[src/rtl/wb_queue.sv]
// wb_queue: program-ordered writeback buffer draining one register write per cycle to the bank.
module wb_queue #(
   parameter int DEPTH   = 4,
   parameter bit DROP_R0 = 1
) (
   input  logic                     clk,
   input  logic                     reset,
   input  logic                     mem_valid,
   input  logic [4:0]               mem_rd,
   input  logic [31:0]              mem_data,
   output logic                     mem_ready,
   input  logic                     alu_valid,
   input  logic [4:0]               alu_rd,
   input  logic [31:0]              alu_data,
   output logic                     alu_ready,
   input  logic [4:0]               query_a,
   input  logic [4:0]               query_b,
   output logic                     hazard_a,
   output logic                     hazard_b,
   output logic [4:0]               rf_addr_d,
   output logic [31:0]              rf_data,
   output logic                     rf_write,
   output logic [$clog2(DEPTH):0]   count
);
   localparam int AW = $clog2(DEPTH);
   localparam int CW = AW + 1;
   logic [4:0]    rd_q   [DEPTH];
   logic [31:0]   data_q [DEPTH];
   logic [AW-1:0] rel    [DEPTH];
   logic [DEPTH-1:0] vld;
   logic [AW-1:0] head, tail, alu_idx;
   logic [CW-1:0] free;
   logic pop, mem_hs, alu_hs, mem_push, alu_push;
   assign pop       = count != '0;
   assign free      = CW'(DEPTH) - count + CW'(pop);
   assign mem_ready = free != '0;
   assign mem_hs    = mem_valid & mem_ready;
   // dropped r0 writes handshake but never occupy a slot
   assign mem_push  = mem_hs & ~(DROP_R0 && mem_rd == 5'd0);
   assign alu_ready = free > CW'(mem_push);
   assign alu_hs    = alu_valid & alu_ready;
   assign alu_push  = alu_hs & ~(DROP_R0 && alu_rd == 5'd0);
   assign alu_idx   = tail + AW'(mem_push);
   for (genvar s = 0; s < DEPTH; s++) begin : g_vld
      assign rel[s] = AW'(s) - head;
      assign vld[s] = {1'b0, rel[s]} < count;
   end
   always_comb begin
      hazard_a = 1'b0;
      hazard_b = 1'b0;
      for (int i = 0; i < DEPTH; i++) begin
         hazard_a = hazard_a | (vld[i] & rd_q[i] == query_a);
         hazard_b = hazard_b | (vld[i] & rd_q[i] == query_b);
      end
      hazard_a = hazard_a | (rf_write & rf_addr_d == query_a) | (mem_hs & mem_rd == query_a) | (alu_hs & alu_rd == query_a);
      hazard_b = hazard_b | (rf_write & rf_addr_d == query_b) | (mem_hs & mem_rd == query_b) | (alu_hs & alu_rd == query_b);
      hazard_a = (DROP_R0 && query_a == 5'd0) ? 1'b0 : hazard_a;
      hazard_b = (DROP_R0 && query_b == 5'd0) ? 1'b0 : hazard_b;
   end
   always_ff @(posedge clk or posedge reset) begin
      if (reset) begin
         head      <= '0;
         tail      <= '0;
         count     <= '0;
         rf_write  <= 1'b0;
         rf_addr_d <= '0;
         rf_data   <= '0;
      end else begin
         head     <= head + AW'(pop);
         tail     <= tail + AW'(mem_push) + AW'(alu_push);
         count    <= count + CW'(mem_push) + CW'(alu_push) - CW'(pop);
         rf_write <= pop;
         if (pop) begin
            rf_addr_d <= rd_q[head];
            rf_data   <= data_q[head];
         end
      end
   end
   always_ff @(posedge clk) begin
      if (mem_push) begin
         rd_q[tail]   <= mem_rd;
         data_q[tail] <= mem_data;
      end
      if (alu_push) begin
         rd_q[alu_idx]   <= alu_rd;
         data_q[alu_idx] <= alu_data;
      end
   end
endmodule

[config.mk]
export PLATFORM = ihp-sg13g2
export DESIGN_NAME = wb_queue
export DESIGN_NICKNAME = d
export VERILOG_FILES = /design/src/rtl/wb_queue.sv
export SDC_FILE = /design/constraint.sdc
export NUM_CORES = 1
export LEC_CHECK = 0
export ABC_AREA = 1
export BUFFER_PORTS_ARGS = -buffer_cell sg13g2_buf_2
export CAP_MARGIN = 20
export CELL_PAD_IN_SITES_DETAIL_PLACEMENT = 1
export CELL_PAD_IN_SITES_GLOBAL_PLACEMENT = 2
export CORE_MARGIN = 20
export CORE_UTILIZATION = 39
export CTS_CLUSTER_SIZE = 5
export DETAILED_ROUTE_END_ITERATION = 10
export GPL_ROUTABILITY_DRIVEN = 1
export PLACE_DENSITY = 0.86
export REMOVE_ABC_BUFFERS = 1
export SLEW_MARGIN = 10
export SYNTH_ARGS = -nofsm -noshare
export SYNTH_HDL_FRONTEND = slang
export SYNTH_SLANG_ARGS = --single-unit
export TNS_END_PERCENT = 100
[constraint.sdc]
create_clock -name clk -period 1.7 [get_ports clk]
set_input_delay 0.34 -clock clk [delete_from_list [all_inputs] [get_ports clk]]
set_output_delay 0.34 -clock clk [all_outputs]
set_load 0.05 [all_outputs]
* After elaboration in Yosys (flattened, before gate mapping)
Memories as Yosys holds them, arrays and structs flattened. A register that Yosys moved wholly into a read port is not among the register bits.
Index checks and enable logic that the tools add are counted.
** Operators by class
- Shift operators :: 0
- Mux-type cells :: 6
- Divide/modulo/power cells :: 0
- $lt $le $gt $ge :: 5
- Reduce and logical (&&, ||, !) cells :: 6
- Multiply operators :: 0
- Equal/unequal tests :: 14
- Add/sub/neg operators :: 12
- Bitwise logic cells :: 32
** Operators with widths (number)
- 5-bit == test :: 14
- 5-bit zero test :: 4
- 1-bit bitwise AND :: 18
- 2-bit by 3-bit < comparator with 1-bit output :: 4
- 1-bit bitwise OR :: 12
- 3-bit by 1-bit adder with 3-bit output :: 3
- 2-bit by 1-bit adder with 2-bit output :: 3
- 1-bit 2-to-1 mux :: 6
- 3-bit nonzero test :: 2
- 1-bit by 2-bit subtractor with 2-bit output, first input constant :: 2
- 2-bit subtractor, first input constant :: 2
- 3-bit by 1-bit greater-than comparator with 1-bit output :: 1
- 3-bit by 1-bit subtractor with 3-bit output :: 1
- 3-bit subtractor, first input constant :: 1
- 1-bit NOT :: 2
** Storage, ports and cells
- Memory bits (read-only) :: 0
- Register bits :: 8
- Logic and storage cells :: 81
- Input port bits :: 88
- Output and inout bits :: 45
- Memories kept :: 2
- Bits in writable memories :: 148
- Latch bits :: 0
** Memories
- data_q :: depth 4, width 32, rd ports 1, clocked after Yosys merged registers in 1, wr ports 2, RTL line 28 : logic [31:0] data_q [DEPTH];
- rd_q :: depth 4, width 5, rd ports 5, clocked after Yosys merged registers in 1, wr ports 2, RTL line 27 : logic [4:0] rd_q [DEPTH];

* Logic depth before layout (Yosys ltp)
Gate-level depths: netlist of run 1.
- Depth in word-level cells :: 10
- Mapped depth :: 14
- Gate-level depth less buffers :: 12

* Least setup slack after synthesis of run 1
OpenSTA, ideal clock, no wires.
- Path type :: flip-flop to output port
- Start :: register count[1]
- End :: output port hazard_a
- Cell stages (with the launch flop) :: 8
- Buffers on the path :: 1
- Data required time :: 1.360 ns
- Path slack :: -0.032 ns
- Arrival time :: 1.392 ns
- Cell sequence :: dfrbpq_1 -> buf_4 -> nor2_2 -> nand2_1 -> nand3_1 -> nor4_1 -> nor4_1 -> nor2_1
** On the way
- Longest elaborated chain between the ends :: 10
- Elaborated cells between the ends (all ways) :: 25
- Those cells by class :: add/sub (2); order compare (5); mux (1); bitwise (15); reduce/logical (2)
** Ends and longest elaborated chain
- start: declaration :: RTL line 23 : output logic [$clog2(DEPTH):0] count
- start signal: assignment :: RTL line 71 : count <= count + CW'(mem_push) + CW'(alu_push) - CW'(pop);
- 3-bit subtractor or 3-bit nonzero test (tied branches) :: RTL line 35, 34
- 3-bit by 1-bit adder with 3-bit output (*) :: RTL line 35 : assign free = CW'(DEPTH) - count + CW'(pop);
- 3-bit nonzero test (*) :: RTL line 36 : assign mem_ready = free != '0;
- named net mem_ready :: RTL line 11 : output logic mem_ready,
- 1-bit bitwise AND (*) :: RTL line 37 : assign mem_hs = mem_valid & mem_ready;
- 1-bit bitwise AND :: RTL line 39 : assign mem_push = mem_hs & ~(DROP_R0 && mem_rd == 5'd0);
- 3-bit by 1-bit greater-than comparator with 1-bit output :: RTL line 40 : assign alu_ready = free > CW'(mem_push);
- 1-bit bitwise AND :: RTL line 41 : assign alu_hs = alu_valid & alu_ready;
- 1-bit bitwise AND :: RTL line 55 : hazard_a = hazard_a | (rf_write & rf_addr_d == query_a) | (mem_hs & mem_rd == query_a) | (alu_hs & alu_rd == q ...
- 1-bit bitwise OR (*) :: RTL line 55
- 1-bit 2-to-1 mux (*) :: RTL line 57 : hazard_a = (DROP_R0 && query_a == 5'd0) ? 1'b0 : hazard_a;
- end: declaration :: RTL line 18 : output logic hazard_a,
Mark *: on every way through the listed nets, which the timed path passes. The rest lies on a longest branch.

* Final worst setup path of run 1
- Start :: register count[1]
- End :: output port hazard_b
** On the way
- Longest elaborated chain between the ends :: 10
- Elaborated cells between the ends (all ways) :: 25
- Those cells by class :: add/sub (2); order compare (5); mux (1); bitwise (15); reduce/logical (2)
** Ends and longest elaborated chain
- 3-bit subtractor or 3-bit nonzero test (tied branches) :: RTL line 35, 34
- 3-bit by 1-bit adder with 3-bit output :: RTL line 35
- 3-bit nonzero test :: RTL line 36
- 1-bit bitwise AND :: RTL line 37
- 1-bit bitwise AND :: RTL line 39
- 3-bit by 1-bit greater-than comparator with 1-bit output :: RTL line 40
- 1-bit bitwise AND :: RTL line 41
- 1-bit bitwise AND :: RTL line 56 : hazard_b = hazard_b | (rf_write & rf_addr_d == query_b) | (mem_hs & mem_rd == query_b) | (alu_hs & alu_rd == q ...
- 1-bit bitwise OR (*) :: RTL line 56
- 1-bit 2-to-1 mux (*) :: RTL line 58 : hazard_b = (DROP_R0 && query_b == 5'd0) ? 1'b0 : hazard_b;
- end: declaration :: RTL line 19 : output logic hazard_b,
Mark *: on every way between the ends. The rest lies on a longest branch, timed or not.

==> key figures, run 1 <==
Worst hold path
  • HP Start: alu_data[0]
  • WHS Path Cells: 3
  • Hold Crit Endpoint: data_q[0][0]$_DFFE_PP_
  • Min-delay worst type: in2reg

Setup path
  • Worst R2R Start: count[1]$_DFF_PP0_
  • Critical path class: reg2out
  • Worst Reg-to-Reg Cells: 15
  • R2R setup slack: between 0.1 and 0.15 ns
  • Critical path endpoint category: output port
  • CP Max Fanout: 7
  • Data required, critical path: between 1 and 1.5 ns
  • Critical path data arrival time: roughly 1.4 ns
  • Reg2reg end: data_q[1][11]$_DFFE_PP_
  • Startpoint Class: flop

Timing
  • Hold Fails Final Rpt: 0
  • Setup Skew: approximately 0.0043 ns
  • Worst-margin pin slew: roughly 0.28 ns
  • Maximum clock rate: 578 MHz
  • Max-fanout violation count: 1
  • RSZ-0062 raised after global routing: yes
  • Slew HR: 0.889
  • Crit share post-route: 1.02
  • Tmin final: 1.73 ns
  • Hold Slack: about 0.19 ns
  • Final setup viols: 1
  • Final slew viol count: 0
  • TNS Setup: -0.0303 ns
  • Fin worst setup slack: -0.0303 ns

Synthesis
  • Post-Syn Area: 19,800 um^2
  • Ys Warns: 1
  • Netlist cell types: 33
  • Syn Area/Cell: approximately 16 um^2
  • Main synth FF type: dfrbpq_1
  • Synth Register Bits: 193
  • Mapped Cells: 1,250
  • Sequential fraction of the synthesis area: 0.479
  • Largest cells by area after synthesis: dfrbpq_1, o21ai_1, nand2_1
  • Yosys top cell by area: dfrbpq_1
  • Synth top area share: 0.479

Run status
  • Failing checks: max-fanout violations, negative setup slack
  • Outcome: complete, but fails checks

Place
  • I/O Buffers: ~130
  • Routability congestion estimate: between 0.5 and 0.6
  • HPWL Detailed: just under 40,000 um
  • Pre-CTS WS: -0.101 ns
  • Placed insts: roughly 1.6k

GRT
  • Metal3 global-route usage: 0.151
  • First-pass GRT wire length: a little under 80,000 um
  • Largest net degree at the start of global routing: 17
  • Most used routing layer: Metal2
  • Initial antenna violation count: 0
  • Vias in the first global route: between 10k and 15k
  • Metal4 global-route usage: 0.000432
  • Metal2 usage: 0.242
  • Global route overflow: 0
  • GRT Total Usage: 0.0962

Clock network
  • Num CTS Buffers: just under 50
  • H-tree lvl count: 5
  • CTS tree: built
  • Clock transition at the registers of the reported paths: ~0.030 ns
  • Clk root buf: buf_8
  • Clk Latency, worst-skew pair: 0.37 ns
  • Clock Path Buffers: 3
  • Clock Sink Count: 193

Detailed routing
  • Initial DRC Count: between 400 and 500
  • Routed WL: around 50,000 um
  • DRT Pass-1 Iters: 5
  • Number of routed nets with antenna violations: 0
  • Vias: roughly 9.8k
  • Via/cell ratio: 5.90
  • DRC: 0
  • Post-DR wirelength/cell: ~31 um

Floorplanning
  • Die height: between 200 and 300 um
  • I/O pin total: between 100 and 150
  • Initial Util: 0.401
  • Tap cells: 0
  • # rows: 58
  • Die width: 265 um
  • Core Region: around 50,000 um^2
  • Die ar.: 70,300 um^2

Finish
  • Number of diodes: 0
  • Fin cells: roughly 1.7k
  • Post-layout nets: around 1.7k
  • Share of layout cells above drive strength 1: 0.203
  • Final core utilization: 0.499
  • Synthesis-to-layout area growth: 24.3%

Job
  • Number of max-cap violations: 0

Power
  • P per Cell Area: a little under 1000 nW/um^2
  • VDD IR-drop max: approximately 18,000 uV
  • Pleak: about 1500 nW
power by group:
group	switching [mW]	internal (mW)	total [mW]
Combinational	5.43	3.91	9.34
Sequential	0.875	9.42	10.3
Clock	1.43	2.80	4.23
Total	7.74	16.1	23.9
synthesized netlist by cell type (11+ instances only):
master / count
a21o_1: 35
a21oi_1: 13
a22oi_1: 117
buf_1: 54
buf_2: 13
buf_4: 20
buf_8: 14
dfrbpq_1: 193
inv_1: 61
mux2_1: 34
nand2_1: 207
nand2_2: 33
nand2b_1: 37
nand3_1: 12
nand4_1: 11
nor2_1: 88
nor3_1: 13
o21ai_1: 194
xnor2_1: 32
xor2_1: 36
sequential cells by signal, summed over array words and instances, names as in the netlist:
signal     cells
rd_q          20
rf_data       32
rf_write       1
head           2
tail           2
count          3
rf_addr_d      5
data_q       128
layer usage:
metal | part of all wire | vias to the layer above | wire, um
Metal4 | 0.024 | 2 | 1240
Metal3 | 0.44 | 175 | 22500
Metal2 | 0.54 | 4532 | 27600
Metal1 | - | 5063 | -
Metal5 | 0.00037 | - | 19
cell families (layout without fill, tap and decap cells):
family | Yosys count | in the layout | share of synthesized area
compound gates | 361 | 361 | 0.183
flops | 193 | 193 | 0.479
other cells | 1 | 148 | 0.000367
xor+xnor | 68 | 68 | 0.0500
buf+inv | 168 | 428 | 0.0826
mux | 34 | 34 | 0.0312
simple gates | 425 | 425 | 0.174
area by class of cell:
class	instances	area, um^2
Fill cell	3394	24700
Sequential cell	193	9470
Multi-Input combinational cell	888	8750
Timing Repair Buffer	314	3380
Clock buffer	49	1500
Tie cell	148	1070
Inverter	64	374
Clock inverter	1	5.44
critical path, cell delays in order (launching register included):
cell and delay (ns):
dfrbpq_2 0.24, buf_2 0.10, nor3_2 0.03, nand2_1 0.05, nand3_1 0.15, buf_1 0.11
or2_1 0.10, a22oi_1 0.11, buf_8 0.12
through the flow:
stage / power [mW] / area, um^2
floorplan: 15.6 / 19600
global placement: 19.2 / 22800
detailed placement: 19.5 / 22800
CTS: 24.0 / 24500
finish: 23.9 / 24600
global route: 25.2 / 24600
how the worst max path moves through the flow:
stage	startpoint	endpoint	slack, ns	cells after the start
6_report	count[1]$_DFF_PP0_	hazard_b	-0.03	8
3_3_place_gp	mem_rd[2]	data_q[0][9]$_DFFE_PP_	-0.02	13
5_1_grt	count[1]$_DFF_PP0_	hazard_b	-0.16	8
2_1_floorplan	count[1]$_DFF_PP0_	data_q[2][0]$_DFFE_PP_	-1.29	7
3_5_place_dp	mem_rd[2]	data_q[1][11]$_DFFE_PP_	-0.10	13
4_1_cts	head[1]$_DFF_PP0_	hazard_b	-0.02	9
cell usage in the layout, fill, tap and decap left out, types with 2 or more instances in the layout:
cell type	n
a21o_1	35
a21oi_1	12
a21oi_2	2
a22oi_1	117
buf_1	94
buf_16	19
buf_2	165
buf_4	18
buf_8	67
dfrbpq_1	184
dfrbpq_2	9
inv_1	61
inv_4	2
mux2_1	34
nand2_1	205
nand2_2	35
nand2b_1	37
nand3_1	12
nand4_1	11
nor2_1	83
nor2_2	10
nor2b_1	7
nor2b_2	2
nor3_1	11
nor3_2	2
nor4_1	3
nor4_2	4
o21ai_1	194
tiehi	148
xnor2_1	32
xor2_1	36
what timing repair did:
item                                    in CTS  in global routing
endpoints found under the setup margin       2                 12
setup buffers                               10                  2
hold buffers                                 0                  0
pin swaps                                   12                  5
gates resized for setup                     25                 10
Note: power is estimated with default switching activity, not from simulation.
==> run 2, diff against run 1 <==
Settings changed: ABC_AREA 1 to default, CORE_UTILIZATION 39 to 42, PLACE_DENSITY 0.86 to 0.88.
==> run 2 against run 1 <==
  * The run still ends with max-fanout violations, negative setup slack unresolved
  * Die area rose by 2.8%
  * Synthesized area rose by 11%
  * Non-clock buffer count rose by 23
  * Sequential power barely moved
  * Largest power group unchanged
  * Worst setup slack got worse by 0.082 ns
  * First-iteration DRC count rose by 4.2%
  * Design area rose by 8.5%
  * Largest cell class is now multi-input combinational cells
==> key figures, run 2 <==
Power
  • VDD IR-drop max: 16,700 uV (-7.9%)
  • P per Cell Area: 914 nW/um^2 (-6.0%)
  • Pleak: 1550 nW (+0.15%)

Finish
  • Max reg flops: 128 (unchanged)
  • Regs by FF count: data_q x128, rf_data x32, rd_q x20
  • Post-layout nets: 1,715 (-1.8%)
  • Most frequent cells in the layout: dfrbpq_1, buf_2, tiehi, inv_1, mux2_1
  • Number of diodes: 0 (unchanged)
  • Reg with most FFs: data_q
  • Share of layout cells above drive strength 1: 0.191 (-0.0127)
  • Fin cells: 1,626 (-1.9%)
  • Fillers: 3,318 (-2.2%)
  • Most common cell after layout, fill and taps aside: dfrbpq_1
  • Synthesis-to-layout area growth: 21.3%
  • Multi-input gate area: 10,200 um^2 (+17%)
  • Reg area: 9470 um^2 (about the same)
  • Final Instance Area: 26,700 um^2 (+8.5%)

Place
  • Placed insts: 1,562 (-2.1%)
  • HPWL Detailed: 43,100 um (+8.9%)
  • Post-DP Area: 24,900 um^2 (+9.2%)
  • I/O Buffers: 132 (unchanged)
  • Routability congestion estimate: 0.533 (+2.3%)

Setup path
  • Critical path's slowest cell: dfrbpq_2
  • Critical path origin: count[0]$_DFF_PP0_
  • Critical path's top delay family: compound AO/OA/AOI/OAI gates
  • Worst R2R Start: count[0]$_DFF_PP0_
  • Critical path class: reg2out
  • CP Max Fanout: 6 (-1)
  • Critical Path Max Stage Delay: 0.22 ns (-0.02 ns)
  • Worst path buffer plus inverter count: 2 (-1)
  • Startpoint Class: flop
  • Critical path data arrival time: 1.47 ns (+0.08 ns)
  • Critical-path cell list: buf_8, a22oi_1, o21ai_1, and4_1, a221oi_1, a22oi_1, buf_8
  • Data required, critical path: 1.36 ns (about the same)
  • Critical path endpoint category: output port

Synthesis
  • Commonest cells in the netlist: dfrbpq_1, inv_1, mux2_1, o21ai_1, nor3_1
  • Netlist cell types: 35 (+6.1%)
  • Yosys top cell by area: dfrbpq_1
  • Synth top area share: 0.430 (-0.0483)
  • Top-count cell post-synth: dfrbpq_1
  • Sequential fraction of the synthesis area: 0.430 (-0.0483)
  • Largest cells by area after synthesis: dfrbpq_1, mux2_1, mux4_1
  • Synth Register Bits: 193 (unchanged)
  • Main synth FF type: dfrbpq_1
  • Syn Area/Cell: 18.1 um^2 (+14%)
  • Post-Syn Area: 22,000 um^2 (+11%)
  • Ys Warns: 1 (unchanged)
  • Mapped Cells: 1,216 (-2.7%)

Timing
  • Final slew viol count: 0 (unchanged)
  • RSZ-0062 raised after global routing: yes
  • Maximum clock rate: 552 MHz (-4.5%)
  • Hold Fails Final Rpt: 0 (unchanged)
  • Final setup viols: 3 (+2)
  • Slew HR: 0.811 (-0.0781)
  • TNS Setup: -0.251 ns (-0.221 ns)
  • Tmin final: 1.81 ns (+0.0823 ns)
  • Worst-margin pin slew: 0.473 ns (+0.196 ns)
  • Crit share post-route: 1.07 (+0.0484)
  • Max-fanout violation count: 1 (unchanged)
  • Setup Skew: 0.0166 ns (+0.0123 ns)
  • Fin worst setup slack: -0.113 ns (-0.0823 ns)

Job
  • Number of max-cap violations: 0 (unchanged)

Floorplanning
  • I/O pin total: 133 (unchanged)
  • Die height: 269 um (+1.4%)
  • Initial Util: 0.431 (+0.0300)
  • # rows: 59 (+1.7%)
  • Die width: 269 um (+1.4%)
  • Die ar.: 72,200 um^2 (+2.8%)
  • Core Region: 51,000 um^2 (+3.5%)
  • Tap cells: 0 (unchanged)

Run status
  • Failing checks: max-fanout violations, negative setup slack
  • Outcome: complete, but fails checks

Clock network
  • Clock Path Buffers: 3 (unchanged)
  • Clk Latency, worst-skew pair: 0.39 ns (+0.02 ns)
  • Clock transition at the registers of the reported paths: 0.03 ns (about the same)
  • Clk root buf: buf_8
  • CTS tree: built
  • Num CTS Buffers: 49 (unchanged)
  • H-tree lvl count: 5 (unchanged)
  • Clock Sink Count: 193 (unchanged)

Detailed routing
  • Via/cell ratio: 6.26 (+6.2%)
  • Routed WL: 54,900 um (+7.0%)
  • Number of routed nets with antenna violations: 0 (unchanged)
  • Vias: 10.2k (+4.2%)
  • DRT Pass-1 Iters: 5 (unchanged)
  • Post-DR wirelength/cell: 33.8 um (+9.1%)
  • DRC: 0 (unchanged)
  • Initial DRC Count: 471 (+4.2%)

GRT
  • Initial antenna violation count: 0 (unchanged)
  • Largest net degree at the start of global routing: 17 (unchanged)
  • Global route overflow: 0 (unchanged)
  • Vias in the first global route: 10.9k (+4.2%)
  • GRT Total Usage: 0.0982 (+0.00208)
  • First-pass GRT wire length: 82,200 um (+6.3%)

Worst hold path
  • Min-delay worst type: in2reg
  • HP Start: mem_data[14]
## run 2: layer usage
layer,up-vias,wire (um),track usage,share of wire
Metal5,-,2,0,0.000036
Metal4,2,1510,0.00161,0.028
Metal3,252,24900,0.160,0.45
Metal2,4794,28500,0.239,0.52
Metal1,5134,-,-,-
## run 2: final cells by class
cell class                 instances  share of cell area
multi-input combinational        772               0.384
sequential                       193               0.355
timing repair buffer             337               0.138
clock buffer                      49              0.0564
tie                              148              0.0403
inverter                         126              0.0258
clock inverter                     1            0.000204
## run 2: kinds of logic (layout without fill, tap and decap cells)
group | after synthesis | after routing | share of synthesized area
simple gates | 372 | 372 | 0.169
buf+inv | 250 | 513 | 0.104
flops | 193 | 193 | 0.430
compound gates | 173 | 173 | 0.0870
mux | 151 | 151 | 0.158
xor+xnor | 76 | 76 | 0.0502
other cells | 1 | 148 | 0.000330
## run 2: timing repair
action / 4_1_cts / 5_1_grt
pin swaps: 8 / 13
setup buffers: 8 / 7
cloned: 0 / 0
hold buffers: 0 / 0
endpoints found under the setup margin: 3 / 7
gates resized for setup: 21 / 12
## run 2: stage by stage
stage / total power, mW / hold slack, ns / utilization / setup WS [ns]
after floorplan: 16.7 / 0.278 / - / -1.47
after global placement: 19.6 / 0.288 / 0.488 / -0.00529
after detailed placement: 19.9 / 0.289 / 0.488 / -0.0716
after CTS: 24.4 / 0.166 / 0.521 / -0.156
after global routing: 25.5 / 0.132 / 0.523 / -0.201
final: 24.4 / 0.181 / 0.523 / -0.113
## run 2: path summary, 6_finish.rpt
path	slack [ns]	to	cells after the start
min in group asynchronous	0.21	rf_data[28]$_DFFE_PP0P_	2
min reg2reg	0.30	data_q[3][23]$_DFFE_PP_	2
max in group asynchronous	0.99	rf_data[20]$_DFFE_PP0P_	4
min	0.18	data_q[2][14]$_DFFE_PP_	3
max	-0.11	hazard_b	7
max reg2reg	0.06	data_q[0][21]$_DFFE_PP_	11
## run 2: power by group
part / switching [mW] / total [mW] / internal, mW
Clock: 1.47 / 4.26 / 2.80
Sequential: 1.05 / 10.4 / 9.40
Combinational: 4.69 / 9.64 / 4.95
Total: 7.21 / 24.4 / 17.1
## run 2: worst reg2reg max path, delay by kind of cell, from the launching register on
family	cells	stage delay, ns
AOI/OAI and AO/OA	2	0.40
and+or+nand+nor	2	0.19
DFF	1	0.22
buffers and inverters	7	0.73
